## config.mk

```make
export PLATFORM = asap7
export DESIGN_NAME = elastic_pipe_stage
export DESIGN_NICKNAME = d
export VERILOG_FILES = /design/src/rtl/elastic_pipe_stage.sv
export SDC_FILE = /design/constraint.sdc
export NUM_CORES = 1
export LEC_CHECK = 0
export ABC_AREA = 1
export BUFFER_PORTS_ARGS = -buffer_cell BUFx2_ASAP7_75t_R
export CAP_MARGIN = 20
export CORE_ASPECT_RATIO = 1.1
export CORE_MARGIN = 2
export CORE_UTILIZATION = 57
export CORNER = TC
export CTS_CLUSTER_DIAMETER = 30
export DETAILED_ROUTE_END_ITERATION = 7
export PLACE_DENSITY_LB_ADDON = 0.1
export SYNTH_ARGS = -nofsm -noshare
export SYNTH_HDL_FRONTEND = slang
export SYNTH_SLANG_ARGS = --single-unit
```

## constraint.sdc

```tcl
# times in ps, capacitances in fF
create_clock -name CLK -period 290 [get_ports CLK]
set_input_delay 43.5 -clock CLK [delete_from_list [all_inputs] [get_ports CLK]]
set_output_delay 43.5 -clock CLK [all_outputs]
set_load 2 [all_outputs]
```

## src/rtl/elastic_pipe_stage.sv

```systemverilog
// elastic_pipe_stage: valid/ready pipeline register with a 2-entry skid buffer.
// Optional saturating stall/bubble counters are enabled by defining PIPE_PERF_CNT_EN.
module elastic_pipe_stage #(
  parameter int CTRL_W = 8,
  parameter int DATA_W = 168,
  parameter int PERF_W = 32
) (
  input  logic              CLK,
  input  logic              reset,
  input  logic              flush,
  input  logic              in_valid,
  output logic              in_ready,
  input  logic [CTRL_W-1:0] in_ctrl,
  input  logic [DATA_W-1:0] in_data,
  output logic              out_valid,
  input  logic              out_ready,
  output logic [CTRL_W-1:0] out_ctrl,
  output logic [DATA_W-1:0] out_data,
  output logic [PERF_W-1:0] stall_cnt,
  output logic [PERF_W-1:0] bubble_cnt
);
  typedef enum logic [1:0] {EMPTY, BUSY, FULL} state_t;
  state_t state;
  logic [CTRL_W-1:0] skid_ctrl;
  logic [DATA_W-1:0] skid_data;
  logic in_acc;
  assign in_acc = in_valid & in_ready;
  // Control bits are zeroed whenever an entry leaves, so an empty stage never asserts side effects.
  always_ff @(posedge CLK) begin
    if (reset) begin
      state     <= EMPTY;
      out_valid <= 1'b0;
      in_ready  <= 1'b1;
      out_ctrl  <= '0;
      out_data  <= '0;
      skid_ctrl <= '0;
      skid_data <= '0;
    end else if (flush) begin
      state     <= EMPTY;
      out_valid <= 1'b0;
      in_ready  <= 1'b1;
      out_ctrl  <= '0;
      skid_ctrl <= '0;
    end else begin
      case (state)
        EMPTY: if (in_acc) begin
          state     <= BUSY;
          out_valid <= 1'b1;
          out_ctrl  <= in_ctrl;
          out_data  <= in_data;
        end
        BUSY: if (in_acc && out_ready) begin
          out_ctrl <= in_ctrl;
          out_data <= in_data;
        end else if (in_acc) begin
          state     <= FULL;
          in_ready  <= 1'b0;
          skid_ctrl <= in_ctrl;
          skid_data <= in_data;
        end else if (out_ready) begin
          state     <= EMPTY;
          out_valid <= 1'b0;
          out_ctrl  <= '0;
        end
        FULL: if (out_ready) begin
          state     <= BUSY;
          in_ready  <= 1'b1;
          out_ctrl  <= skid_ctrl;
          out_data  <= skid_data;
          skid_ctrl <= '0;
        end
        default: state <= EMPTY;
      endcase
    end
  end
`ifdef PIPE_PERF_CNT_EN
  always_ff @(posedge CLK) begin
    if (reset) begin
      stall_cnt  <= '0;
      bubble_cnt <= '0;
    end else begin
      if (out_valid && !out_ready && stall_cnt != '1) stall_cnt <= stall_cnt + 1'b1;
      if (!out_valid && bubble_cnt != '1) bubble_cnt <= bubble_cnt + 1'b1;
    end
  end
`else
  assign stall_cnt  = '0;
  assign bubble_cnt = '0;
`endif
endmodule

```

* Word-level counts from Yosys, hierarchy flattened
Index checks and enable logic that the tools add are counted.
** Cells by class
- Equality and inequality tests :: 12
- Muxes and demuxes :: 27
- Bitwise gates (word level) :: 3
- Reductions and logical operators :: 12
** Operators by type and width (count)
- 168-bit two-way mux :: 3
- 168-bit case mux with 3 select lines :: 1
- 8-bit two-way mux :: 6
- 8-bit case mux with 3 select lines :: 1
- 8-bit case mux with 2 select lines :: 1
- 5-bit AND reduction :: 3
- 2-bit != test (second input constant) :: 7
- 4-bit AND reduction :: 3
- 2-bit two-way mux :: 5
- 3-bit != test (second input constant) :: 3
- 1-bit two-way mux :: 7
- 2-bit case mux with 3 select lines :: 1
- 1-bit case mux with 2 select lines :: 2
- 2-bit nonzero test :: 2
- 3-bit nonzero test :: 1
- 2-bit by 1-bit == test with 1-bit output (second input constant) :: 1
- 2-bit == test (second input constant) :: 1
- 2-bit zero test :: 1
- 1-bit inverter :: 2
- 2-bit OR reduction :: 1
- 1-bit bitwise AND :: 1
- 1-bit logical AND :: 1
** Word-level totals
- Register bits :: 356
- Bits of input ports :: 181
- Output and inout port bits :: 242
- Logic and storage cells :: 61

* Longest topological paths before layout
Gate-level depths: netlist of the first run.
- Depth after elaboration :: 4
- Gate-level depth with buffers :: 9

* Worst setup path after synthesis of the first run
Ideal clock, no wire load.
- Path type :: register -> register
- Start :: register state[0]
- End :: register skid_data[127]
- Setup time :: 17.5 ps
- Arrival :: 255.0 ps
- Path slack :: 17.5 ps
- Stages on the path, launching flop included :: 9
- Period minus slack after synthesis :: 272.5 ps
- Path through :: DFFHQNx1 -> INVx3 -> NAND2x2 -> NOR2x1 -> NAND2x2 -> BUFx4f -> BUFx6f -> BUFx3 -> OA21x2
** On the way
- Cells in the longest elaborated chain, start to end :: 2
** Ends and longest elaborated chain
- start: declaration :: line 23 : state_t state;
- start signal: assignment :: line 31 : state <= EMPTY;
- start signal: assignment :: line 39 : state <= EMPTY;
- start signal: assignment :: line 47 : state <= BUSY;
- 2-bit by 1-bit == test with 1-bit output :: line 45 : case (state)
- 4-bit AND reduction (no source line)
- end signal: assignment :: line 59 : skid_data <= in_data;
- end: declaration :: line 25 : logic [DATA_W-1:0] skid_data;
No other way between the ends.
A chain may end at the register's enable or synchronous reset.

* Worst setup path in the final report of the first run
- Start :: register state[0]
- End :: register out_data[25]
** On the way
- Cells in the longest elaborated chain, start to end :: 3
** Ends and longest elaborated chain
- 2-bit by 1-bit == test with 1-bit output, or another cell as far along :: line 45
- 2-bit != test (no source line) or 3-bit nonzero test (tied branches)
- 5-bit AND reduction (no source line)
- end signal: assignment :: line 50 : out_data <= in_data;
- end signal: assignment :: line 54 : out_data <= in_data;
- end signal: assignment :: line 69 : out_data <= skid_data;
- end: declaration :: line 18 : output logic [DATA_W-1:0] out_data,
Parallel ways exist; a longest one is shown, timed or not.

==> run summary, run 1 <==
==========================================================================================
Number of global-route vias before repair                                            20000
Complex-gate fraction of the synthesized area                                        0.415
Period minus WS final                                                               290 ps
CTS H-Tree Depth                                                                         1
Max Root-Sink Buffers                                                                    3
Die area                                                                          700 um^2
Number of cells produced by synthesis                                                 2111
Cell types with the largest area share after synthesis                        DFFHQNx1 (36%), OAI21x1 (21%), AOI21x1 (14%)
Fraction of layout instances using a drive strength above 1                          0.389
Fraction of M2 tracks used by global routing                                         0.272
PwrDens                                                                       9670 nW/um^2
Seq/Total Area, Yosys                                                                0.361
Category of the worst setup path launch point                                         flop
HPWL after DPL                                                                     4.97 mm
Via Count                                                                            21700
Main synth FF type                                                                DFFHQNx1
Max Freq                                                                          3.45 GHz
Crit path arrival time                                                              360 ps
Post-layout util                                                                     0.714
Share of the synthesized area in the top cell type                                   0.361
Busiest grt layer                                                                       M2
Wire length of the first global-routing pass                                       11.0 mm
Outcome                                                                       complete, no violations
Unrepaired setup endpoints after global routing                                       true
Number of top-level design ports                                                       423
Final weighted congestion in routability-driven placement                            0.558
Post-route fraction of the period consumed by the critical path                       1.00
Cell area after technology mapping                                                287 um^2
Max VDD drop                                                                       8.13 mV
Antenna diode count                                                                      0
Combinational family with the most area after synthesis                       compound AO/OA/AOI/OAI gates
Antenna violation net count after detailed routing                                       0
Total number of placement rows                                                          86
Static leakage                                                                      321 nW
Share of synthesized cell area in full adder, half adder and majority cells              0
Clock root cell                                                                      BUFx8
Per-instance average area after synthesis                                       0.136 um^2
M4 usage                                                                            0.0400
Area of the core                                                                  495 um^2
Clock tree from TritonCTS                                                             done
Hold Path Class                                                                  in -> reg
Number of buffers added by the clock tree synthesis step                                20
Sum of routed wire length over all layers                                          7.11 mm
Instance area at placement                                                        314 um^2
Area share of xor/xnor cells in the synthesized design                                   0
Pin slew with the least headroom to its limit                                       151 ps
Overall overflow remaining after global route                                            0
Pin count of the biggest net entering global routing                                    64
Vert. Die Dim                                                                      27.6 um
Crit path kind                                                                  reg -> reg
Count of routing violations after the opening detailed-route iteration                 313
Register bit count reported by yosys                                                   356
Data required time of the critical path                                             360 ps
Cell accounting for the most synthesized area                                     DFFHQNx1
PortBufs                                                                               358
Final Instance Area                                                               354 um^2
Number of inserted filler cells in the final layout                                   2453
Most numerous cell types in the synthesized netlist                           OAI21x1 (528), DFFHQNx1 (356), AOI21x1 (345)
Die W                                                                              25.4 um
Post-place setup slack                                                           -0.239 ps
Synth cell types                                                                        24
Post-route DRC violation count                                                           0
Final count of negative-setup-slack endpoints                                            0
Category of the worst setup path capture point                                        flop
Fin. Hold Viols                                                                          0
Crit path max fanout                                                                    22
Number of nets in the final layout                                                    2929
Overall routing resource usage                                                       0.118
Clock tree skew after final layout                                                 11.3 ps
Final-report max-slew violation count                                                    0
Layout overhead on the synthesized area                                              23.0%
Relative slew slack                                                                  0.529
M3 demand-to-capacity share in global routing                                        0.234
Mean routed wirelength per cell                                                    2.42 um
Count of TritonRoute iterations in the first routing pass                                5
Number of warnings issued by yosys                                                       1
Clock sink total                                                                       356
Reported max-cap violation count                                                         0
Initial core utilization                                                             0.580
Post-detailed-route via-to-cell ratio                                                 7.40
Later-pin clock latency in the skew report                                           92 ps
Share of synthesized registers carrying an async set or reset                            0
Most numerous cell in the Yosys netlist                                            OAI21x1
CTS clock-pin slew for the worst setup and hold paths                                17 ps
Crit path setup slack, layout                                                     0.109 ps
Share of synthesized cell area in and, or, nand and nor gates                        0.117
==========================================================================================
[registers in the layout, summed over array words and instances, names as in the netlist]
name       cells
out_valid      1
out_data     168
state          2
skid_data    168
skid_ctrl      8
out_ctrl       8
in_ready       1
[where the power goes]
part	internal, mW	switching (mW)	leakage, nW
sequential	1.52	0.0200	78.8
clock	0.656	0.530	14.3
combinational	0.275	0.416	228
total	2.45	0.966	321
[cells by family after synthesis]
logic type,Yosys count
AO/OA/AOI/OAI,1045
buffers and inverters,471
flip-flops,356
AND/OR/NAND/NOR,238
other,1
[path summary, 6_finish.rpt]
check	start	endpoint	cells after the start	slack, ps
min	in_ctrl[4]	skid_ctrl[4]$_SDFFE_PP0P_	4	5
min reg2reg	out_data[4]$_SDFFE_PP0P_	out_data[4]$_SDFFE_PP0P_	3	63
max	state[0]$_SDFFE_PP0P_	out_data[25]$_SDFFE_PP0P_	9	0.1
max reg2reg	state[0]$_SDFFE_PP0P_	out_data[25]$_SDFFE_PP0P_	9	0.1
[timing repair]
| action | in CTS | in global routing |
|---|---|---|
| setup endpoints to repair | 0 | 154 |
| setup buffers | 0 | 9 |
| hold endpoints to repair | 333 | 0 |
| resized for setup | 0 | 52 |
| hold buffers | 345 | 0 |
[placed cells by master (no fill, tap or decap), drive strengths merged, types with 5 or more instances in the layout]
cell | synthesis | final
NOR2 | 29 | 29
AOI21 | 345 | 345
DFFHQN | 356 | 356
OA21 | 169 | 169
INV | 197 | 201
NAND3 | 172 | 172
OAI21 | 528 | 528
NAND2 | 21 | 21
TIELO | 1 | 64
BUF | 274 | 857
OR3 | 5 | 5
AND2 | 10 | 10
[area by class of cell]
class | instances | area (um^2) | area share
inverters | 197 | 8.91 | 0.0252
multi-input cells | 1283 | 155 | 0.439
well taps | 172 | 5.02 | 0.0142
clock buffers | 31 | 8.88 | 0.0251
tie cells | 64 | 2.80 | 0.00792
repair buffers | 826 | 68.4 | 0.194
flip-flops and latches | 356 | 104 | 0.294
clock inverters | 4 | 0.335 | 0.000948
[routing by layer]
| layer | share of wire | wire length [um] |
|---|---|---|
| M7 | 0 | 0 |
| M6 | 0 | 0 |
| M5 | 0.043 | 305 |
| M4 | 0.12 | 833 |
| M3 | 0.48 | 3410 |
| M2 | 0.36 | 2560 |
[metrics by stage]
step	TNS (ps)	power, mW	std cells	hold slack, ps
after floorplan	0	2.04	2174	54.3
after global placement	0	2.18	2543	62.6
after detailed placement	-0.380	2.19	2543	63.0
after CTS	0	3.41	2923	1.10
after global routing	-262	3.49	2933	1.92
final	0	3.42	2933	5.17
[worst max-delay path, stage by stage, from the launching register on]
cell,delay [ps]
DFFHQNx2,62
BUFx3,22
AND2x2,24
AOI21x1,16
BUFx3,23
BUFx6f,21
INVx8,24
BUFx6f,38
OAI21x1,15
AOI21x1,13
(Power assumes the default switching activity.)
==> run 2: changes to the inputs <==
--- a/config.mk
+++ b/config.mk
@@ -10,7 +10,7 @@
 export CAP_MARGIN = 20
 export CORE_ASPECT_RATIO = 1.1
 export CORE_MARGIN = 2
-export CORE_UTILIZATION = 57
+export CORE_UTILIZATION = 39
 export CORNER = TC
 export CTS_CLUSTER_DIAMETER = 30
 export DETAILED_ROUTE_END_ITERATION = 7
==> run 2 against run 1 <==
Compared with the run above: utilization is 23 points lower; the run now ends with negative setup slack unresolved; clock skew is 3.3 ps lower; worst setup slack worse by 24 ps; register-to-register slack worse by 24 ps; wire length is 8.3% higher; critical path type unchanged; sequential power hardly changed; power hardly changed.
==> run summary, run 2 (synthesis results as in run 1) <==
=====================================================================================
Outcome                                                                  finished, violations left
Failing checks                                                           negative setup slack
Via Count                                                                       21500
Post-route fraction of the period consumed by the critical path                  1.08
Count of TritonRoute iterations in the first routing pass                           4
CTS clock-pin slew for the worst setup and hold paths                           17 ps
Hold Slack                                                                    7.70 ps
Crit path kind                                                             reg -> reg
Total Power Consumption                                                       3.42 mW
Total negative setup slack                                                    -469 ps
Crit path arrival time                                                         396 ps
Relative slew slack                                                             0.368
Post-detailed-route via-to-cell ratio                                            7.11
Most frequent cells in the layout                                        BUFx2 (717), OAI21x1 (528), DFFHQNx1 (355)
Amount of wire on M4 after detailed routing                                    713 um
Worst setup slack for register-to-register paths                               -24 ps
Commonest non-fill, non-tap cell in the layout                                  BUFx2
DR WL M3                                                                      3.55 mm
Area of the core                                                             725 um^2
Series of cell instances along the critical path                         BUFx10 -> BUFx12f -> OAI21x1 -> OAI21x1 -> NAND3x1 -> AOI21x1
Wire length of the first global-routing pass                                  11.7 mm
Cell class contributing the biggest share of worst-path delay            buffers and inverters
HPWL after DPL                                                                5.45 mm
Largest regs                                                             out_data (168), skid_data (168)
Period minus WS final                                                          314 ps
Final std cells w/o fill                                                         3030
Final count of negative-setup-slack endpoints                                      43
Delay of the slowest cell on the worst path                                     86 ps
Final weighted congestion in routability-driven placement                       0.547
Most used cell, CP                                                            OAI21x1
Overall overflow remaining after global route                                       0
Hold Path Class                                                             in -> reg
Antenna violation net count after detailed routing                                  0
Final-report max-slew violation count                                               0
Number of nets in the final layout                                               2936
CTS H-Tree Depth                                                                    1
Pin slew with the least headroom to its limit                                  202 ps
Max Root-Sink Buffers                                                               3
Final Instance Area                                                          353 um^2
Number of top-level design ports                                                  423
PwrDens                                                                  9680 nW/um^2
Post-route M2 wirelength                                                      3.10 mm
Crit path setup slack, layout                                                -24.1 ps
Layout overhead on the synthesized area                                         23.0%
Clock tree from TritonCTS                                                        done
Footprint of the multi-input gates                                           153 um^2
Flip-flop and latch area                                                     104 um^2
Max VDD drop                                                                  5.03 mV
PortBufs                                                                          358
Placed instance count                                                            2634
Number of buffers and inverters on the critical path                                2
Category of the worst setup path launch point                                    flop
Data required time of the critical path                                        372 ps
Unrepaired setup endpoints after global routing                                  true
Post-route DRC violation count                                                      0
Clock sink total                                                                  356
Sum of routed wire length over all layers                                     7.70 mm
Total number of placement rows                                                    104
Initial core utilization                                                        0.397
Clock root cell                                                                 BUFx8
Count of routing violations after the opening detailed-route iteration            280
Clock tree skew after final layout                                            8.01 ps
Overall routing resource usage                                                 0.0928
Crit path max fanout                                                               59
Number of buffers added by the clock tree synthesis step                           22
Slowest cell on the critical path                                            DFFHQNx3
Later-pin clock latency in the skew report                                      92 ps
Die area                                                                     970 um^2
Instance area at placement                                                   316 um^2
Number of global-route vias before repair                                       19700
Fin. Hold Viols                                                                     0
Reported max-cap violation count                                                    0
Max Freq                                                                     3.18 GHz
Fraction of layout instances using a drive strength above 1                     0.384
Category of the worst setup path capture point                                   flop
Antenna diode count                                                                 0
Mean routed wirelength per cell                                               2.54 um
Vert. Die Dim                                                                 32.5 um
Die W                                                                         29.9 um
Static leakage                                                                 317 nW
Pin count of the biggest net entering global routing                               62
Number of inserted filler cells in the final layout                              3701
=====================================================================================
[run 2: changes by cell type in the layout (fill, tap and decap cells not counted), sizes merged]
cell,before,now
INV,201,199
BUF,857,867
[run 2: through the flow]
| stage | utilization | setup WS (ps) |
|---|---|---|
| 2_1_floorplan | - | 17.5 |
| 3_3_place_gp | 0.437 | -10.2 |
| 3_5_place_dp | 0.437 | -7.82 |
| 4_1_cts | 0.485 | 1.46 |
| 5_1_grt | 0.488 | -16.7 |
| 6_report | 0.488 | -24.1 |
[run 2: worst min-delay path, stage by stage]
cell and delay [ps]:
BUFx2 14, BUFx8 34, AOI21x1 14
[run 2: final cells by class]
class	instances	share of cell area
Tap cell	261	0.0215
Timing Repair Buffer	831	0.192
Clock buffer	36	0.0256
Clock inverter	2	0.000619
Sequential cell	356	0.294
Tie cell	64	0.00792
Multi-Input combinational cell	1283	0.434
Inverter	197	0.0252
[run 2: worst paths after layout]
| kind | from | end | cells after the start |
|---|---|---|---|
| max | state[1]$_SDFFE_PP0P_ | out_data[112]$_SDFFE_PP0P_ | 6 |
| min | reset | out_data[162]$_SDFFE_PP0P_ | 3 |
| max reg2reg | state[1]$_SDFFE_PP0P_ | out_data[112]$_SDFFE_PP0P_ | 6 |
| min reg2reg | out_data[38]$_SDFFE_PP0P_ | out_data[38]$_SDFFE_PP0P_ | 3 |
[run 2: report_power, final]
group / switching (mW) / internal [mW] / total [mW]
clock network: 0.545 / 0.649 / 1.19
registers: 0.0197 / 1.53 / 1.55
logic: 0.412 / 0.268 / 0.680
total: 0.977 / 2.44 / 3.42
[run 2: what timing repair did]
| item | CTS | global route |
|---|---|---|
| resized for setup | 2 | 28 |
| pin swaps | 0 | 6 |
| gates cloned | 0 | 1 |
| setup buffers | 0 | 0 |
| hold buffers | 357 | 0 |
| endpoints found under the setup margin | 17 | 127 |
| endpoints found under the hold margin | 351 | 0 |
[run 2: per-layer routing]
metal / track usage / up-vias
M1: - / 8320
M5: 0.0218 / 2
M3: 0.181 / 1101
M2: 0.218 / 11900
M7: 0 / -
M4: 0.0318 / 265
M6: 0 / 0
